<file path="config.mk">
export PLATFORM = asap7
export DESIGN_NAME = i2s_slot_sched
export DESIGN_NICKNAME = d
export VERILOG_FILES = /design/src/rtl/i2s_slot_sched.sv
export SDC_FILE = /design/constraint.sdc
export NUM_CORES = 1
export LEC_CHECK = 0
export ABC_AREA = 1
export BUFFER_PORTS_ARGS = -buffer_cell BUFx4_ASAP7_75t_R
export CORE_MARGIN = 2
export CORE_UTILIZATION = 37
export CORNER = WC
export DETAILED_ROUTE_END_ITERATION = 7
export GPL_TIMING_DRIVEN = 0
export SLEW_MARGIN = 20
export SYNTH_ARGS = -nofsm -noshare
export SYNTH_HDL_FRONTEND = slang
export SYNTH_SLANG_ARGS = --single-unit
</file>
<file path="constraint.sdc">
# times in ps, capacitances in fF
create_clock -name i_clk -period 1250 [get_ports i_clk]
set_input_delay 250 -clock i_clk [delete_from_list [all_inputs] [get_ports i_clk]]
set_output_delay 250 -clock i_clk [all_outputs]
set_load 2 [all_outputs]
</file>
<file path="src/rtl/i2s_slot_sched.sv">
`timescale 1ns/1ps
// ---------------------------------------------------------------------------
// i2s_slot_sched
//   Slot scheduler between two sample sources and the I2S transmitter.
//   Each source is buffered in a DEPTH-entry FIFO. A routing mode is latched
//   on every left-slot request and held for the whole frame. For each slot
//   request the scheduler pops the required FIFO(s) and registers the 16-bit
//   word for the transmitter.
//
// Ports
//   i_clk, i_rst_n        system clock, asynchronous active-low reset
//   i_mode[1:0]           requested mode: 00 mute, 01 mono src0,
//                         10 stereo (src0 L / src1 R), 11 mix
//   i_s0_valid/i_s0_data  source 0 push, o_s0_ready = FIFO 0 not full
//   i_s1_valid/i_s1_data  source 1 push, o_s1_ready = FIFO 1 not full
//   i_slot_req            one-cycle request for the next slot word
//   i_slot_right          qualifies i_slot_req: 0 left (frame start), 1 right
//   o_sample[15:0]        signed word for the requested slot (registered)
//   o_mode[1:0]           mode in force for the current frame
//   o_underrun            one-cycle pulse when a required FIFO was empty
//   o_underrun_cnt[7:0]   saturating underrun event count
// ---------------------------------------------------------------------------
module i2s_slot_sched #(
  parameter int DEPTH = 4
) (
  input  logic               i_clk,
  input  logic               i_rst_n,
  input  logic [1:0]         i_mode,
  input  logic               i_s0_valid,
  input  logic signed [15:0] i_s0_data,
  output logic               o_s0_ready,
  input  logic               i_s1_valid,
  input  logic signed [15:0] i_s1_data,
  output logic               o_s1_ready,
  input  logic               i_slot_req,
  input  logic               i_slot_right,
  output logic signed [15:0] o_sample,
  output logic [1:0]         o_mode,
  output logic               o_underrun,
  output logic [7:0]         o_underrun_cnt
);

  localparam int DATA_W = 16;
  localparam int AW     = (DEPTH > 1) ? $clog2(DEPTH) : 1;
  localparam int CW     = AW + 1;

  typedef enum logic [1:0] {
    MODE_MUTE   = 2'b00,
    MODE_MONO   = 2'b01,
    MODE_STEREO = 2'b10,
    MODE_MIX    = 2'b11
  } mode_e;

  // Average of two signed words: 17-bit sum, arithmetic shift right by one,
  // low 16 bits kept. The result always fits, so no saturation is needed.
  function automatic logic signed [DATA_W-1:0] mix_avg(
    input logic signed [DATA_W-1:0] a,
    input logic signed [DATA_W-1:0] b
  );
    logic [DATA_W:0] sum;
    sum = {a[DATA_W-1], a} + {b[DATA_W-1], b};
    return sum[DATA_W:1];
  endfunction

  function automatic logic [7:0] sat_inc8(input logic [7:0] v);
    return (v == 8'hFF) ? v : v + 8'd1;
  endfunction

  // FIFO storage (data only, not reset) and control state
  logic signed [DATA_W-1:0] mem0 [DEPTH];
  logic signed [DATA_W-1:0] mem1 [DEPTH];
  logic [AW-1:0] wptr0, rptr0, wptr1, rptr1;
  logic [CW-1:0] cnt0, cnt1;

  logic empty0, empty1;
  logic push0_p0, push1_p0;
  logic pop0_p0, pop1_p0;
  logic need0_p0, need1_p0;
  logic left_req_p0;
  logic [1:0] mode_p0;
  logic underrun_p0;
  logic signed [DATA_W-1:0] sample_nxt_p0;

  assign empty0     = (cnt0 == '0);
  assign empty1     = (cnt1 == '0);
  assign o_s0_ready = (cnt0 != CW'(DEPTH));
  assign o_s1_ready = (cnt1 != CW'(DEPTH));
  assign push0_p0   = i_s0_valid && o_s0_ready;
  assign push1_p0   = i_s1_valid && o_s1_ready;

  // ---- stage p0: request decode, FIFO pop decision, next sample ----
  always_comb begin
    left_req_p0   = i_slot_req && !i_slot_right;
    // A left request uses the newly requested mode; a right request the latched one.
    mode_p0       = left_req_p0 ? i_mode : o_mode;
    need0_p0      = 1'b0;
    need1_p0      = 1'b0;
    case (mode_p0)
      MODE_MUTE:   ;
      MODE_MONO:   need0_p0 = left_req_p0;
      MODE_STEREO: begin
        need0_p0 = left_req_p0;
        need1_p0 = i_slot_req && i_slot_right;
      end
      MODE_MIX: begin
        need0_p0 = left_req_p0;
        need1_p0 = left_req_p0;
      end
      default: ;
    endcase
    // Any missing source cancels every pop so the mix channels stay aligned.
    underrun_p0   = (need0_p0 && empty0) || (need1_p0 && empty1);
    pop0_p0       = need0_p0 && !underrun_p0;
    pop1_p0       = need1_p0 && !underrun_p0;
    // Default holds the word: covers underruns and mono/mix right repeats.
    sample_nxt_p0 = o_sample;
    if (i_slot_req) begin
      if (mode_p0 == MODE_MUTE)    sample_nxt_p0 = '0;
      else if (pop0_p0 && pop1_p0) sample_nxt_p0 = mix_avg(mem0[rptr0], mem1[rptr1]);
      else if (pop0_p0)            sample_nxt_p0 = mem0[rptr0];
      else if (pop1_p0)            sample_nxt_p0 = mem1[rptr1];
    end
  end

  // ---- stage p1: registered FIFO data writes ----
  always_ff @(posedge i_clk) begin
    if (push0_p0) mem0[wptr0] <= i_s0_data;
    if (push1_p0) mem1[wptr1] <= i_s1_data;
  end

  // ---- stage p1: registered control and outputs ----
  always_ff @(posedge i_clk or negedge i_rst_n) begin
    if (!i_rst_n) begin
      wptr0          <= '0;
      rptr0          <= '0;
      cnt0           <= '0;
      wptr1          <= '0;
      rptr1          <= '0;
      cnt1           <= '0;
      o_sample       <= '0;
      o_mode         <= MODE_MUTE;
      o_underrun     <= 1'b0;
      o_underrun_cnt <= '0;
    end else begin
      if (push0_p0) wptr0 <= wptr0 + AW'(1);
      if (pop0_p0)  rptr0 <= rptr0 + AW'(1);
      cnt0 <= cnt0 + CW'(push0_p0) - CW'(pop0_p0);
      if (push1_p0) wptr1 <= wptr1 + AW'(1);
      if (pop1_p0)  rptr1 <= rptr1 + AW'(1);
      cnt1 <= cnt1 + CW'(push1_p0) - CW'(pop1_p0);
      if (left_req_p0) o_mode <= i_mode;
      o_sample   <= sample_nxt_p0;
      o_underrun <= underrun_p0;
      if (underrun_p0) o_underrun_cnt <= sat_inc8(o_underrun_cnt);
    end
  end

endmodule

</file>
Word-level counts from Yosys, hierarchy flattened
Memory sizes are Yosys's and may differ from the RTL's.
Index checks and enable logic that the tools add are counted.
{"block": "totals", "elab_cells": 59, "out_inout_bits": 29, "ramBits": 128, "register_bits": 41, "in_bits": 40, "mem_count": 2}
{"block": "op_classes", "n_reduce_logical": 19, "n_addsub": 10, "n_bitwise": 1, "n_mux": 11, "eq_ne": 6}
{"name": "mem0", "depth": 4, "word_bits": 16, "read_ports": 1, "rd_clocked_by_memory_dff": 0, "write_ports": 1, "line_no": "70", "text": "logic signed [DATA_W-1:0] mem0 [DEPTH];"}
{"name": "mem1", "depth": 4, "word_bits": 16, "read_ports": 1, "rd_clocked_by_memory_dff": 0, "write_ports": 1, "line_no": "71", "text": "logic signed [DATA_W-1:0] mem1 [DEPTH];"}
{"op": "2-to-1 mux 16 bit", "n": 4}
{"op": "adder 16 x 16 -> 17 bit", "n": 1}
{"op": "logical AND 1 bit", "n": 9}
{"op": "adder 2 x 1 -> 2 bit, second input constant", "n": 4}
{"op": "adder 8 x 1 -> 8 bit, second input constant", "n": 1}
{"op": "equality test 8 bit, second input constant", "n": 1}
{"op": "adder 3 x 1 -> 3 bit", "n": 2}
{"op": "zero test 3 bit", "n": 2}
{"op": "!= test 3 bit, second input constant", "n": 2}
{"op": "subtractor 3 x 1 -> 3 bit", "n": 2}
{"op": "2-to-1 mux 1 bit", "n": 5}
{"op": "equality test 2 bit, second input constant", "n": 2}
{"op": "AND reduction 2 bit", "n": 2}
{"op": "nonzero test 4 bit", "n": 1}
{"op": "OR reduction 3 bit", "n": 1}
{"op": "equality test 2 x 1 -> 1 bit, second input constant", "n": 1}
{"op": "zero test 1 bit", "n": 2}
{"op": "zero test 2 bit", "n": 1}
{"op": "2-to-1 mux 2 bit", "n": 1}
{"op": "case mux 1 bit (2 select lines)", "n": 1}
{"op": "logical OR 1 bit", "n": 1}
{"op": "inverter 1 bit", "n": 1}

Longest topological paths before layout
Gate-level depths: netlist of run 1.
{"block": "depth", "word_depth": 14, "mapped_depth": 18, "mapped_depth_nobuf": 16}

Worst setup path before layout of run 1
Ideal clock, no wire load.
{"block": "synth_path", "kind": "input port to flip-flop", "start": "input port i_slot_right", "end": "register cnt1[2]", "slack_ps": 477.0, "path_buffers": 1, "path_stages": 15, "t_required_ps": 1215.6, "t_arrival_ps": 738.6, "setup_ps": 34.4, "cell_sequence": "INVx3 > NAND2x2 > NOR2x1 > AO21x1 > BUFx6f > NOR2x2 > NOR2x2 > NAND2x2 > NAND2x2 > NOR2x2 > XOR2x2 > OR2x2 > FAx1 > XOR2x2 > XOR2x2"}
{"block": "synth_via", "elab_chain_len": 11, "word_cells_on_any_way": 16, "classes_between": "1 x add/sub; 3 x eq/ne; 3 x mux; 9 x reduce/logical"}
{"element": "start: declaration", "line_no": "36", "text": "input logic i_slot_right,"}
{"element": "zero test 1 bit (*)", "line_no": "93", "text": "left_req_p0 = i_slot_req && !i_slot_right;"}
{"element": "logical AND 1 bit (*)", "line_no": "93"}
{"element": "2-to-1 mux 2 bit (*)"}
{"element": "named net mode_p0[0]", "line_no": "80", "text": "logic [1:0] mode_p0;"}
{"element": "equality test 2 bit / equality test 2 x 1 -> 1 bit (equally long branches)", "line_no": "98", "text": "case (mode_p0)"}
{"element": "OR reduction 3 bit (no source line)"}
{"element": "2-to-1 mux 1 bit", "line_no": "98"}
{"element": "logical AND 1 bit", "line_no": "112", "text": "underrun_p0 = (need0_p0 && empty0) || (need1_p0 && empty1);"}
{"element": "logical OR 1 bit (*)", "line_no": "112"}
{"element": "named net underrun_p0", "line_no": "81", "text": "logic underrun_p0;"}
{"element": "zero test 1 bit (*)", "line_no": "114", "text": "pop1_p0 = need1_p0 && !underrun_p0;"}
{"element": "logical AND 1 bit (*)", "line_no": "114"}
{"element": "subtractor 3 x 1 -> 3 bit (*)", "line_no": "150", "text": "cnt1 <= cnt1 + CW'(push1_p0) - CW'(pop1_p0);"}
{"element": "end signal: assignment", "line_no": "150"}
{"element": "end: declaration", "line_no": "73", "text": "logic [CW-1:0] cnt0, cnt1;"}
The timed path passes the listed nets; every way through them passes the cells marked *.
A chain may end at the register's enable or synchronous reset.

Worst setup path after layout of run 1
{"block": "layout_path", "start": "register rptr1[0]", "end": "register o_sample[14]"}
{"block": "layout_via", "elab_chain_len": 5, "word_cells_on_any_way": 6, "classes_between": "1 x add/sub; 4 x mux; 1 x memory"}
{"element": "start: declaration", "line_no": "72", "text": "logic [AW-1:0] wptr0, rptr0, wptr1, rptr1;"}
{"element": "start signal: assignment", "line_no": "149", "text": "if (pop1_p0) rptr1 <= rptr1 + AW'(1);"}
{"element": "memory (4 x 16 bit) (*)"}
{"element": "parallel branches: the longest is 2 deep, another holds adder 16 x 16 -> 17 bit"}
{"element": "2-to-1 mux 16 bit (*)", "line_no": "119", "text": "else if (pop0_p0 && pop1_p0) sample_nxt_p0 = mix_avg(mem0[rptr0], mem1[rptr1]);"}
{"element": "2-to-1 mux 16 bit (*)", "line_no": "118", "text": "if (mode_p0 == MODE_MUTE) sample_nxt_p0 = '0;"}
{"element": "end signal: assignment", "line_no": "152", "text": "o_sample <= sample_nxt_p0;"}
{"element": "end: declaration", "line_no": "37", "text": "output logic signed [15:0] o_sample,"}
Every way passes the cells marked *. The select of a mux whose other input is x is not followed.

==> results of run 1 <==
-- kinds of logic after synthesis --
group | count (synthesis) | share of synthesized area [%]
xor+xnor | 41 | 4.69
simple gates | 411 | 26.3
other cells | 1 | 0.0312
fa+ha+maj | 4 | 0.582
flops | 169 | 37.7
compound gates | 325 | 24.9
buf+inv | 133 | 5.83
-- metal layers --
layer  wire length (um)  GRT usage [%]  vias up
M1                    -              -     3709
M2                 1410           16.9     5201
M3                 1500           13.6      333
M4                  186           1.81       58
M5                   71           1.63        0
M6                    0              0        0
M7                    0              0        -
-- cell usage in the layout, fill, tap and decap left out, types with 5 or more instances in the layout --
cell type    count
NOR2x1         232
NAND2x1        128
DFFHQNx1       128
AO21x1         100
OAI21x1         91
INVx1           72
OA21x2          71
BUFx4           70
BUFx2           41
DFFASRHQNx1     41
TIEHIx1         41
XOR2x2          37
AOI21x1         36
AND2x2          21
OAI22x1         20
BUFx10          16
AND3x1           8
INVx2            6
BUFx3            6
NAND2x2          5
-- metrics by stage --
stage                     std cells  cell area (sq um)  worst slack (ps)  utilization (%)  hold WS (ps)
after floorplan                1124                142               477                -          94.0
after global placement         1334                153               394             41.2          96.7
after detailed placement       1334                153               390             41.2          96.1
after CTS                      1366                160               455             42.9          96.6
after global routing           1366                160               418             42.9          98.8
final                          1366                160               456             42.9          97.2
-- flip-flops by register name, summed over array words and instances, names as in the netlist --
register	count
wptr0	2
mem1	64
mem0	64
wptr1	2
o_underrun	1
cnt1	3
o_mode	2
o_sample	16
o_underrun_cnt	8
rptr0	2
cnt0	3
rptr1	2
-- critical path, delay by kind of cell (launching register included) --
family	cells	cell delay (ps)
flops	1	93
fa+ha+maj	1	62
buf+inv	4	203
simple gates	3	102
compound gates	9	290
-- final timing paths --
kind                                       start                       end  slack [ps]  cells past startpoint
min in group asynchronous                i_rst_n      rptr1[1]$_DFFE_PN0P_         146                      1
max                         rptr1[0]$_DFFE_PN0P_  o_sample[14]$_DFFE_PN0P_         456                     17
min                        mem0[0][15]$_DFFE_PP_     mem0[0][15]$_DFFE_PP_          97                      2
max in group asynchronous                i_rst_n      wptr0[1]$_DFFE_PN0P_        1043                      1
min reg2reg                mem0[0][15]$_DFFE_PP_     mem0[0][15]$_DFFE_PP_          97                      2
max reg2reg                 rptr1[0]$_DFFE_PN0P_  o_sample[14]$_DFFE_PN0P_         456                     17
-- area by class of cell --
class / instances / share of cell area, %
flip-flops and latches: 169 / 33.1
inverters: 81 / 2.35
repair buffers: 68 / 4.35
clock inverters: 11 / 1.08
plain buffers: 52 / 2.78
multi-input cells: 781 / 49.6
well taps: 142 / 2.60
clock buffers: 21 / 3.01
tie cells: 41 / 1.12
==> results.toml, run 1 <==
[status]
status = "finished, final reports clean"

[yosys]
synth_top_area_cell = "DFFHQNx1"
postSynthCellCount = 1084
ys_warn_count = 1
synth.most_common_cell = "NOR2x1"
synth.area.top_cells = "DFFHQNx1 27%, NOR2x1 14%, DFFASRHQNx1 11%"
synth.cell_area_sq_um = 140
synthFlopType = "DFFHQNx1"
synth-seq-cells = 169
seq_area_frac_synth_pct = 37.7
synthArstFlopShare_pct = 24.3
synth_commonest_cells = "232 x NOR2x1, 128 x DFFHQNx1, 128 x NAND2x1"
synth.distinct_cells = 35
yosysTopAreaCellShare_pct = 26.6
avgSynthCellArea_sq_um = 0.129

[cts]
cts-root-buf = "BUFx4"
post-cts-setup-buffers = 0
h-tree-depth = 4
numCtsBuffers = 17
cts.path.max_buffers = 2
cts_tree = "done"
ctsHoldBuffers = 0
cts_resized = 0
insertion_delay_ps = 131
cts_sinks = 169
path_clk_slew_ps = 27

[setup_path]
path_class = "flop to flop"
cp_max_fo = 10
crit_chain = "BUFx3 -> INVx2 -> BUFx3 -> OAI21x1 -> OAI22x1 -> NOR2x1 -> NOR2x1 -> AOI21x1 -> NAND2x1 -> AOI21x1 -> AOI21x1 -> OAI21x1 -> AO21x1 -> FAx1 -> INVx1 -> AOI221x1 -> OAI21x1"
max_stage_delay_ps = 93
critical_path.startpoint_type = "flop"
crit_slowest_cell = "DFFASRHQNx1"
worstSetupEndpointType = "flop"
arrival_ps = 888
required_ps = 1344

[drt]
drt_wl_total_um = 3170
vias = 9301
postRouteAntennaNets = 0
vias_per_cell = 6.81
post-route-drc-count = 0
firstDrtPassIters = 4
wl_per_cell_um = 2.32
drt_iter0_drc = 135

[floorplanning]
die_area_sq_um = 551
core-area_sq_um = 372
die_x_um = 23.5
initial_utilization_pct = 37.7
die_y_um = 23.5
rows = 71
io_pins = 69

[finish]
multi_input_area_sq_um = 79.1
final_nets = 1255
fillers = 1911
antenna_cells = 0
drive_gt1_share_pct = 25.0
area_growth_syn_to_layout_pct = 13.8
seqCellArea_sq_um = 52.9

[timing]
finalCritPeriodShare_pct = 63.6
setup_tns_ps = 0
clock.fmax_ghz = 1.26
worst_pin_slew_ps = 167
slew_headroom_pct = 47.9
setup_violations = 0
hold_viol_final = 0
skew_ps = 9.42
fin_crit_ps = 795
rsz0062_at_grt = "false"
final_max_slew_viol_count = 0

[global_route]
grt_max_degree = 42
grt_pass1_wl_um = 4810
grt_pass1_vias = 8460
grtUsageTotal_pct = 6.98
gr-total-overflow = 0

[job]
cap_violations = 0

[place]
port_buffers = 68
dp_hpwl_um = 2400
place.gp.congestion = 0.580

[hold_path]
hold_class = "flop to flop"
Power of run 1 is left out: the tool's default activity adds up to more than one toggle a clock period on the data nets, which glitch-free logic cannot reach.
==> inputs of run 2 (changes only) <==
ABC_AREA = 0   (was 1)
clock period = 690 ps   (was 1250 ps; I/O delays follow)
==> results.toml, run 2 <==
[floorplanning]
die_y_um = 23.2
die_area_sq_um = 538
initial_utilization_pct = 37.8
io_pins = 69
die_x_um = 23.2
rows = 70
core-area_sq_um = 361

[timing]
slew_headroom_pct = 47.0
final_max_slew_viol_count = 0
worst_pin_slew_ps = 169
finalCritPeriodShare_pct = 122
setup_tns_ps = -221
skew_ps = 8.29
setup_violations = 2
rsz0062_at_grt = "true"
clock.fmax_ghz = 1.19
timing.final.ws_setup_ps = -151
fin_crit_ps = 841
hold_viol_final = 0

[finish]
area_growth_syn_to_layout_pct = 16.9
layoutNonFillerInstCount = 1310
seqCellArea_sq_um = 52.9
utilization_pct = 44.1
drive_gt1_share_pct = 36.5
final_common_cell = "AO21x1"
top_regs = "mem0 x64, mem1 x64, o_sample x16"
antenna_cells = 0
fillers = 1867
most-common-layout-cells = "146 x AO21x1, 142 x NOR2x1, 128 x DFFHQNx1, 76 x BUFx2, 68 x BUFx4"
final_nets = 1202
multi_input_area_sq_um = 74.5

[job]
cap_violations = 0

[cts]
h-tree-depth = 4
ctsHoldBuffers = 0
cts-root-buf = "BUFx4"
path_clk_slew_ps = 26
cts.path.max_buffers = 2
numCtsBuffers = 17
insertion_delay_ps = 131
cts_sinks = 169
cts_tree = "done"

[global_route]
grt_max_degree = 42
grt_pass1_vias = 8381
grt_pass1_wl_um = 4730
gr-total-overflow = 0
grtUsageTotal_pct = 7.09

[yosys]
synth.most_common_cell = "AO21x1"
yosys.area_share.xor_xnor_pct = 4.71
synth-simple-area-share_pct = 20.0
synth.distinct_cells = 44
synthArstFlopShare_pct = 24.3
synth.area.top_cells = "DFFHQNx1 27%, DFFASRHQNx1 11%, AO21x1 9.8%"
synth_top_area_cell = "DFFHQNx1"
ys_warn_count = 1
synth_comb_area_leader = "compound AO/OA/AOI/OAI gates"
yosysTopAreaCellShare_pct = 27.4
avgSynthCellArea_sq_um = 0.138
seq_area_frac_synth_pct = 38.8
synthFlopType = "DFFHQNx1"
synth.cell_area_sq_um = 136
synth-seq-cells = 169
postSynthCellCount = 989
synth_compound_area_share_pct = 27.6
synth_fa_ha_area_share_pct = 2.04
synth_commonest_cells = "153 x AO21x1, 144 x NOR2x1, 128 x DFFHQNx1"

[power_and_ir_drop]
swShare_pct = 38.1
switchingPower_w = 0.000696
ir_drop_mv = 2.88
cellPowerDensity_mw_per_mm2 = 11400
p_int_w = 0.00113
seqPwrFrac_pct = 28.2
power.total_w = 0.00182
clockPowerShare_pct = 10.6
p_leak_nw = 1700
combPwrFrac_pct = 61.2

[setup_path]
worstSetupEndpointType = "flop"
required_ps = 789
path_class = "flop to flop"
arrival_ps = 940
reg2reg_slack_ps = -151
critical_path.startpoint_type = "flop"
cp_max_fo = 6
r2r_cells = 18
r2r_start = "rptr0[0]$_DFFE_PN0P_"
timing.rr.end = "o_sample[14]$_DFFE_PN0P_"

[place]
place.gp.congestion = 0.575
port_buffers = 67
dp.cells = 1236
dp_hpwl_um = 2300

[drt]
drt_wl_total_um = 3140
vias_per_cell = 7.12
wl_per_cell_um = 2.39
vias = 9323
firstDrtPassIters = 4
drt_iter0_drc = 192
postRouteAntennaNets = 0
post-route-drc-count = 0

[hold_path]
hold_class = "input port to async pin"

[status]
status = "complete, but fails checks"
violations = "negative setup slack"
## run 2: cell count changes after synthesis, sizes merged, moves of 28 or more
cell and change:
NOR2 -92, AO211 +31, OAI21 -72, XOR2 -28, NAND2 -82, AO21 +54
OA211 +36, OA21 -57
## run 2: cell families (layout without fill, tap and decap cells)
logic type / after synthesis / count (layout)
other: 1 / 41
AND/OR/NAND/NOR: 308 / 308
buffers and inverters: 137 / 278
AO/OA/AOI/OAI: 315 / 315
flip-flops: 169 / 169
adder cells (fa/ha/maj): 19 / 19
XOR/XNOR: 40 / 40
## run 2: layout make-up
| type | instances | area share (%) |
|---|---|---|
| Sequential cell | 169 | 33.2 |
| Tap cell | 140 | 2.56 |
| Clock inverter | 10 | 1.02 |
| Inverter | 70 | 2.02 |
| Timing Repair Buffer | 112 | 6.70 |
| Clock buffer | 21 | 2.51 |
| Buffer | 65 | 4.15 |
| Tie cell | 41 | 1.12 |
| Multi-Input combinational cell | 682 | 46.7 |
## run 2: metrics by stage
stage	worst slack (ps)	hold slack (ps)	instance area, sq um
after floorplan	-116	79.1	139
after global placement	-198	83.6	149
after detailed placement	-200	83.4	149
after CTS	-148	30.4	158
after global routing	-169	22.2	159
final	-151	25.1	159
## run 2: power by group through the flow
stage / registers, W / clock network, W / logic (W)
after floorplan: 0.000513 / 0 / 0.000889
after global placement: 0.000522 / 0 / 0.00103
after detailed placement: 0.000522 / 0 / 0.00103
after CTS: 0.000514 / 0.000195 / 0.00108
after global routing: 0.000521 / 0.000203 / 0.00117
final: 0.000514 / 0.000194 / 0.00112
## run 2: critical path: stages (launching register included)
cell and delay, ps:
DFFASRHQNx1 116, BUFx6f 47, BUFx12f 31, BUFx12f 26
OR2x2 35, OAI21x1 12, AO21x2 49, XNOR2x2 59
OR5x1 67, OA31x2 44, NAND2x1 24, MAJx2 37
MAJx2 36, FAx1 71, NAND2x1 25, OA211x2 40
AO21x1 23, AND3x1 37, AO21x1 24
## run 2: per-layer routing
| metal | wire (um) | GRT usage (%) | vias to the layer above |
|---|---|---|---|
| M6 | 0 | 0 | 0 |
| M2 | 1390 | 17.3 | 5208 |
| M5 | 74 | 1.65 | 0 |
| M3 | 1470 | 13.7 | 400 |
| M7 | 0 | 0 | - |
| M1 | - | - | 3657 |
| M4 | 209 | 1.92 | 58 |
## run 2: repair_timing
action | 4_1_cts | 5_1_grt
setup buffers | 30 | 13
gates resized for setup | 12 | 15
pin swaps | 20 | 15
cloned | 2 | 0
endpoints found under the setup margin | 4 | 7
## run 2: worst max path at each step
stage                               end  cells past startpoint            startpoint
3_5_place_dp   o_sample[14]$_DFFE_PN0P_                     16  rptr0[1]$_DFFE_PN0P_
4_1_cts        o_sample[14]$_DFFE_PN0P_                     18  rptr0[0]$_DFFE_PN0P_
5_1_grt        o_sample[14]$_DFFE_PN0P_                     17  rptr0[0]$_DFFE_PN0P_
3_3_place_gp   o_sample[14]$_DFFE_PN0P_                     16  rptr0[1]$_DFFE_PN0P_
2_1_floorplan  o_sample[14]$_DFFE_PN0P_                     18  rptr0[0]$_DFFE_PN0P_
6_report       o_sample[14]$_DFFE_PN0P_                     18  rptr0[0]$_DFFE_PN0P_
Note: power is estimated with default switching activity, not from simulation.
